## src/rtl/or_word_splitter_8bit.sv

```systemverilog
// ----------------------------------------------------------------------------
// or_word_splitter_8bit
// Takes one 8-bit word through a valid/accept handshake and replays its set
// bits one per beat as one-hot words; the OR of a word's beats equals the word.
//
// Ports:
//   clk        clock, all state updates on the rising edge
//   rst_n      synchronous active-low reset
//   inWord     word to split
//   inValid    inWord is valid
//   outAccept  splitter can take a word (IDLE only)
//   outBit     current one-hot beat (8'h00 for a zero-word beat)
//   outIndex   bit position of outBit
//   outValid   beat is valid
//   outLast    final beat of the current word
//   inReady    downstream consumes the beat this cycle
//   outRemain  bits of the current word not yet consumed, incl. current beat
//
// Parameter ZERO_EMIT: 1 = zero word yields one empty last beat, 0 = dropped.
// Macro SPLIT_MSB_FIRST_EN: when defined, beats go highest set bit first.
// ----------------------------------------------------------------------------
module or_word_splitter_8bit #(
    parameter int unsigned ZERO_EMIT = 1
) (
    input  logic       clk,
    input  logic       rst_n,
    input  logic [7:0] inWord,
    input  logic       inValid,
    output logic       outAccept,
    output logic [7:0] outBit,
    output logic [2:0] outIndex,
    output logic       outValid,
    output logic       outLast,
    input  logic       inReady,
    output logic [7:0] outRemain
);

    localparam int unsigned W  = 8;
    localparam int unsigned IW = 3;

    typedef enum logic {
        IDLE = 1'b0,
        EMIT = 1'b1
    } state_t;

    // Select the bit emitted next from the pending set.
    function automatic logic [W-1:0] pick_bit(input logic [W-1:0] r);
        logic [W-1:0] b;
        b = '0;
`ifdef SPLIT_MSB_FIRST_EN
        for (int i = 0; i < int'(W); i++) begin
            if (r[i]) b = W'(1) << i;
        end
`else
        for (int i = int'(W) - 1; i >= 0; i--) begin
            if (r[i]) b = W'(1) << i;
        end
`endif
        return b;
    endfunction

    // Position of the bit pick_bit selects (0 when nothing is pending).
    function automatic logic [IW-1:0] pick_idx(input logic [W-1:0] r);
        logic [IW-1:0] idx;
        idx = '0;
`ifdef SPLIT_MSB_FIRST_EN
        for (int i = 0; i < int'(W); i++) begin
            if (r[i]) idx = IW'(i);
        end
`else
        for (int i = int'(W) - 1; i >= 0; i--) begin
            if (r[i]) idx = IW'(i);
        end
`endif
        return idx;
    endfunction

    function automatic logic is_onehot(input logic [W-1:0] r);
        return (r != '0) && ((r & (r - W'(1))) == '0);
    endfunction

    state_t        state_q, state_d;
    logic [W-1:0]  remain_q, remain_d;
    logic          zero_q, zero_d;

    logic          accept_q, accept_d;
    logic          valid_q, valid_d;
    logic          last_q, last_d;
    logic [W-1:0]  bit_q, bit_d;
    logic [IW-1:0] idx_q, idx_d;
    logic [W-1:0]  rem_out_q, rem_out_d;

    // Next state, plus the outputs decoded from that next state so they can
    // be registered and still track the state exactly.
    always_comb begin
        state_d  = state_q;
        remain_d = remain_q;
        zero_d   = zero_q;

        case (state_q)
            IDLE: begin
                if (inValid) begin
                    if (inWord != '0) begin
                        remain_d = inWord;
                        state_d  = EMIT;
                    end else if (ZERO_EMIT != 0) begin
                        remain_d = '0;
                        zero_d   = 1'b1;
                        state_d  = EMIT;
                    end
                end
            end
            EMIT: begin
                // bit_q/last_q always describe the beat on the outputs
                if (inReady) begin
                    remain_d = remain_q & ~bit_q;
                    if (last_q) begin
                        state_d = IDLE;
                        zero_d  = 1'b0;
                    end
                end
            end
            default: begin
                state_d  = IDLE;
                remain_d = '0;
                zero_d   = 1'b0;
            end
        endcase

        accept_d  = (state_d == IDLE);
        valid_d   = (state_d == EMIT);
        bit_d     = '0;
        idx_d     = '0;
        last_d    = 1'b0;
        rem_out_d = remain_d;
        if (state_d == EMIT) begin
            bit_d  = pick_bit(remain_d);
            idx_d  = pick_idx(remain_d);
            last_d = zero_d || is_onehot(remain_d);
        end
    end

    // State and output registers.
    always_ff @(posedge clk) begin
        if (!rst_n) begin
            state_q   <= IDLE;
            remain_q  <= '0;
            zero_q    <= 1'b0;
            accept_q  <= 1'b1;
            valid_q   <= 1'b0;
            last_q    <= 1'b0;
            bit_q     <= '0;
            idx_q     <= '0;
            rem_out_q <= '0;
        end else begin
            state_q   <= state_d;
            remain_q  <= remain_d;
            zero_q    <= zero_d;
            accept_q  <= accept_d;
            valid_q   <= valid_d;
            last_q    <= last_d;
            bit_q     <= bit_d;
            idx_q     <= idx_d;
            rem_out_q <= rem_out_d;
        end
    end

    assign outAccept = accept_q;
    assign outValid  = valid_q;
    assign outLast   = last_q;
    assign outBit    = bit_q;
    assign outIndex  = idx_q;
    assign outRemain = rem_out_q;

endmodule

```

## config.mk

```make
export PLATFORM = asap7
export DESIGN_NAME = or_word_splitter_8bit
export DESIGN_NICKNAME = d
export VERILOG_FILES = /design/src/rtl/or_word_splitter_8bit.sv
export SDC_FILE = /design/constraint.sdc
export NUM_CORES = 1
export LEC_CHECK = 0
export BUFFER_PORTS_ARGS = -buffer_cell BUFx3_ASAP7_75t_R
export CAP_MARGIN = 20
export CELL_PAD_IN_SITES_DETAIL_PLACEMENT = 1
export CELL_PAD_IN_SITES_GLOBAL_PLACEMENT = 2
export CORE_MARGIN = 1.5
export CORE_UTILIZATION = 36
export CORNER = BC
export DETAILED_ROUTE_END_ITERATION = 16
export GPL_TIMING_DRIVEN = 0
export PLACE_DENSITY = 0.88
export SLEW_MARGIN = 10
export SYNTH_ARGS = -nofsm -noshare
export SYNTH_HDL_FRONTEND = slang
export SYNTH_SLANG_ARGS = --single-unit
```

## constraint.sdc

```tcl
# times in ps, capacitances in fF
create_clock -name clk -period 307 [get_ports clk]
set_input_delay 15.35 -clock clk [delete_from_list [all_inputs] [get_ports clk]]
set_output_delay 15.35 -clock clk [all_outputs]
set_load 5 [all_outputs]
```

==> results of run 1 <==
-- layer usage --
layer	vias up	global-route usage [%]	share of wire, %
M7	-	0	0
M6	0	0	0
M5	0	2.13	4.4
M4	19	1.37	6.8
M3	71	10.1	47
M2	768	11.3	42
M1	564	-	-
-- path summary, 6_finish.rpt --
check	startpoint	slack, ps	depth (start not counted)	to
max	outValid$_SDFF_PN0_	80	6	outLast$_SDFF_PN0_
max reg2reg	outValid$_SDFF_PN0_	80	6	outLast$_SDFF_PN0_
min	rst_n	2	2	outRemain[0]$_SDFF_PN0_
min reg2reg	zero_q$_SDFF_PN0_	50	2	zero_q$_SDFF_PN0_
-- layout make-up --
type                    count  share of cell area (%)
multi-input cells          97                    43.8
flip-flops and latches     23                    29.2
repair buffers             32                    12.2
well taps                  50                    6.35
inverters                  26                    5.21
clock buffers               4                    1.97
plain buffers               3                    1.27
-- layout by cell type (no fill, tap or decap), drive strengths merged, types with 3 or more instances in the layout --
cell | netlist | layout
BUF | 3 | 39
NAND2 | 3 | 3
OAI21 | 3 | 3
OA211 | 8 | 8
NOR2 | 14 | 14
DFFHQN | 23 | 23
OR4 | 5 | 5
AO21 | 5 | 5
INV | 26 | 26
OR2 | 5 | 5
AND3 | 9 | 9
AND2 | 22 | 22
OA21 | 8 | 8
-- cells by family after synthesis --
| group | share of synthesized area [%] |
|---|---|
| AOI/OAI and AO/OA | 22.0 |
| and+or+nand+nor | 32.2 |
| xor gates and xnor gates | 0.879 |
| DFF | 36.7 |
| buffers and inverters | 8.15 |
-- through the flow --
stage / std cells / worst slack, ps
2_1_floorplan: 149 / 89.6
3_3_place_gp: 231 / 81.5
3_5_place_dp: 231 / 79.0
4_1_cts: 235 / 78.8
5_1_grt: 235 / 72.1
6_report: 235 / 80.1
-- power groups by stage --
stage / Sequential (mW) / Clock (mW) / Combinational [mW]
after floorplan: 0.130 / 0 / 0.0665
after global placement: 0.130 / 0 / 0.0877
after detailed placement: 0.130 / 0 / 0.0881
after CTS: 0.126 / 0.0723 / 0.0884
after global routing: 0.126 / 0.0750 / 0.0917
final: 0.125 / 0.0712 / 0.0876
-- flip-flops by register name, indices dropped and copies added, names as in the netlist --
register / flops
outAccept: 1
outBit: 8
outIndex: 3
outLast: 1
outRemain: 8
outValid: 1
zero_q: 1
-- worst register-to-register path: cells and delay by family, from the launching register on --
kind | cells | stage delay [ps]
AOI/OAI and AO/OA | 3 | 51
and+or+nand+nor | 2 | 75
DFF | 1 | 60
buffers and inverters | 1 | 35
==> flow_summary.yaml, run 1 <==
run_status:
  status: "complete, no violations"
sta:
  holdWs_ps: 2.31
  fin_crit_sh_pct: 73.9
  finalSetupViolCount: 0
  finClkSkew_ps: 3.25
  finalHoldViolations: 0
  worst_pin_slew_ps: 50.3
  period_needed_ps: 227
  timing.fmax_mhz: 4410
  rsz0062_at_grt: "false"
  slew_headroom_pct: 84.3
  setup-tns-final_ps: 0
  slew_violations: 0
synth:
  yosys.area.top_type_share_pct: 36.7
  synth_cell_type_count: 27
  synth_warnings: 1
  synth_nets: 161
  synthCells: 149
  seq_area_frac_synth_pct: 36.7
  synthTopCellsByCount: "25 x INVx1, 23 x DFFHQNx1, 21 x AND2x2"
  synth_seq_cells: 23
  yosysMostFrequentCell: "INVx1"
  synth-async-reset-ratio_pct: 0
  synth_area_per_cell_um2: 0.123
  synth_top_area_cell: "DFFHQNx1"
  ys.flop_type: "DFFHQNx1"
  ys_top_cells_by_area: "DFFHQNx1 37%, AND2x2 10%, NOR2x1 6.2%"
  synth_area_um2: 18.3
floorplanning:
  ios: 34
  start_util_pct: 38.2
  core-area_um2: 47.7
  rows: 25
  die_area_um2: 102
  die_h_um: 10.1
  die_w_um: 10.1
clock_network:
  htreeDepth: 1
  cts-root-buf: "BUFx2"
  postCtsSetupRepairBufs: 0
  cts_tree: "done"
  insertion_delay_ps: 36
  cts_resized: 0
  cts_hold_buffers: 0
  path_clk_slew_ps: 30
  clk_path_buf_depth: 2
  cts_buffers: 3
  cts_sinks: 23
worst_setup_path:
  crit_family: "simple AND/OR/NAND/NOR gates"
  critPathMaxStageDelay_ps: 60
  cp_slowest_cell: "DFFHQNx1"
  path_class: "register to register"
  cp_max_fo: 10
  crit_buf_inv: 1
  required_ps: 336
  worstPathArrival_ps: 256
  startpoint_type: "register"
  critPathCaptureType: "register"
  crit_chain: "BUFx2, OA21x2, OR4x1, OR5x1, OAI21x1, OA31x2"
finish:
  nets: 198
  postLayoutCoreUtil_pct: 48.1
  stdcell_area_um2: 23.0
  diodes: 0
  drive_gt1_share_pct: 47.6
  ff_latch_area_um2: 6.71
  multi_input_area_um2: 10.1
  syn_to_final_growth_pct: 25.8
  fillers: 330
power_and_ir_drop:
  share_seq_of_total_power_pct: 44.1
  p_switching_mw: 0.0875
  p_total_mw: 0.284
  power_leakage_nw: 15.0
  p_clk_share_pct: 25.1
  power.density_nw_per_um2: 12400
  vdd_drop_max_mv: 2.14
  cell_internal_pwr_mw: 0.197
  combPwrFrac_pct: 30.8
  p_sw_share_pct: 30.8
route:
  wl_m2_um: 172
  route.m4.wl_um: 28
  drt_iter0_drc: 7
  wl_m3_um: 194
  vias_per_cell: 6.05
  antenna_left: 0
  route.vias.total: 1422
  wl_um: 413
  wl_per_cell_um: 1.76
  dr.pass1.iters: 2
  drc: 0
run:
  drv_cap: 0
hold_path:
  hp-class: "input pin to register"
global_route:
  grt_pass1_vias: 1354
  grt_pass1_wl_um: 654
  grt.overflow.total: 0
  track_usage_pct: 5.12
  grt_max_degree: 14
place:
  placed_area_um2: 22.5
  place_congestion: 0.519
  hpwl_um: 342
  portBuffers: 32
Note: power is estimated with default switching activity, not from simulation.
==> run 2, diff against run 1 <==
Settings changed: CORE_UTILIZATION 36 to 30, PLACE_DENSITY 0.88 to 0.79.
Clock period 307 ps to 190 ps, I/O delays scaled along.
==> run 2 against run 1 <==
Net effect:
- the flow now finishes with violations (setup timing)
- sequential share of layout area shrank 1.7 points
- first-iteration DRC count is 110% higher
- wire length up 5.6%
- design area rose by 6.5%
- clock skew rose by 0.62 ps
- critical endpoint unchanged
- largest cell class unchanged
==> flow_summary.yaml, run 2 (synthesized netlist as in run 1, its figures left out) <==
run_status:
  status: "finished with violations"
  failed_checks: "setup timing"
power_and_ir_drop:
  p_total_mw: 0.512
  power_leakage_nw: 16.4
  power.density_nw_per_um2: 20900
  vdd_drop_max_mv: 5.12
finish:
  fillers: 400
  final_cell_mix: "40 x BUFx3, 22 x INVx1, 22 x DFFHQNx1"
  nets: 208
  diodes: 0
  syn_to_final_growth_pct: 34.0
  layout_commonest_cell: "BUFx3"
  drive_gt1_share_pct: 53.3
  layoutNonFillerInstCount: 251
floorplanning:
  ios: 34
  start_util_pct: 31.1
  die_area_um2: 117
  die_h_um: 10.8
  die_w_um: 10.8
  rows: 28
  core-area_um2: 58.8
place:
  portBuffers: 32
  hpwl_um: 350
  dpl.cell_count: 237
  place_congestion: 0.508
sta:
  period_needed_ps: 204
  finClkSkew_ps: 3.87
  slew_violations: 0
  finalHoldViolations: 0
  timing.fmax_mhz: 4900
  worst_pin_slew_ps: 34.8
  finalSetupViolCount: 7
  holdWs_ps: 3.77
  rsz0062_at_grt: "true"
  fin_crit_sh_pct: 108
  setup_ws_ps: -14.3
  slew_headroom_pct: 89.1
clock_network:
  cts-root-buf: "BUFx2"
  path_clk_slew_ps: 33
  htreeDepth: 1
  clk_path_buf_depth: 2
  cts_tree: "done"
  cts_sinks: 23
  cts_buffers: 3
  insertion_delay_ps: 38
route:
  vias_per_cell: 5.70
  route.vias.total: 1431
  drt_iter0_drc: 15
  wl_um: 436
  drc: 0
  wl_per_cell_um: 1.74
  antenna_left: 0
  dr.pass1.iters: 2
worst_setup_path:
  required_ps: 219
  path_class: "register to register"
  critPathCaptureType: "register"
  cp_max_fo: 8
  worstPathArrival_ps: 234
  startpoint_type: "register"
global_route:
  track_usage_pct: 4.72
  grt_max_degree: 15
  grt_pass1_vias: 1422
  grt.overflow.total: 0
  grt_pass1_wl_um: 691
hold_path:
  hp-class: "input pin to register"
run:
  drv_cap: 0
## run 2: layout make-up
class / count / area, um^2 / share of cell area, %
multi-input combinational: 97 / 10.1 / 41.4
inverter: 26 / 1.24 / 5.07
clock buffer: 4 / 0.656 / 2.68
sequential: 23 / 6.72 / 27.5
buffer: 3 / 0.365 / 1.49
timing repair buffer: 42 / 3.72 / 15.2
tap: 56 / 1.63 / 6.67
## run 2: path summary, 6_finish.rpt
| path | startpoint | end | slack (ps) | depth (start not counted) |
|---|---|---|---|---|
| setup / recovery | outValid$_SDFF_PN0_ | outLast$_SDFF_PN0_ | -14 | 6 |
| hold / removal | inWord[1] | zero_q$_SDFF_PN0_ | 4 | 4 |
| setup reg to reg | outValid$_SDFF_PN0_ | outLast$_SDFF_PN0_ | -14 | 6 |
| hold reg to reg | zero_q$_SDFF_PN0_ | zero_q$_SDFF_PN0_ | 50 | 2 |
## run 2: repair_timing
item	in CTS	in global routing
hold buffers	1	0
hold endpoints to repair	9	0
setup buffers	8	1
pin swaps	7	3
gates resized for setup	4	0
endpoints found under the setup margin	7	7
gates cloned	0	0
## run 2: report_power, final
part | internal, mW | switching [mW] | total, mW
Sequential | 0.196 | 0.00683 | 0.203
Clock | 0.0918 | 0.0625 | 0.154
Combinational | 0.0742 | 0.0801 | 0.154
## run 2: per-stage QoR
step                      TNS, ps  util, %  cell area (um^2)  worst slack (ps)
after global routing         -101     41.6              24.5             -19.8
final                       -63.5     41.6              24.5             -14.3
after detailed placement     -104     38.7              22.8             -25.4
after CTS                   -53.8     41.5              24.4             -13.6
after global placement      -96.8     38.7              22.8             -24.4
after floorplan             -50.6        -              18.3             -17.1
## run 2: critical path: stages, from the launching register on
cell and delay [ps]:
DFFHQNx2 57, INVx5 10, OA211x2 30, OR4x1 36
OR5x1 34, OAI21x1 8, OA31x2 19
## run 2: routing by layer
metal	wire length, um	global-route usage (%)
M4	29	1.10
M2	196	11.1
M7	0	0
M6	0	0
M5	16	1.87
M3	194	8.89
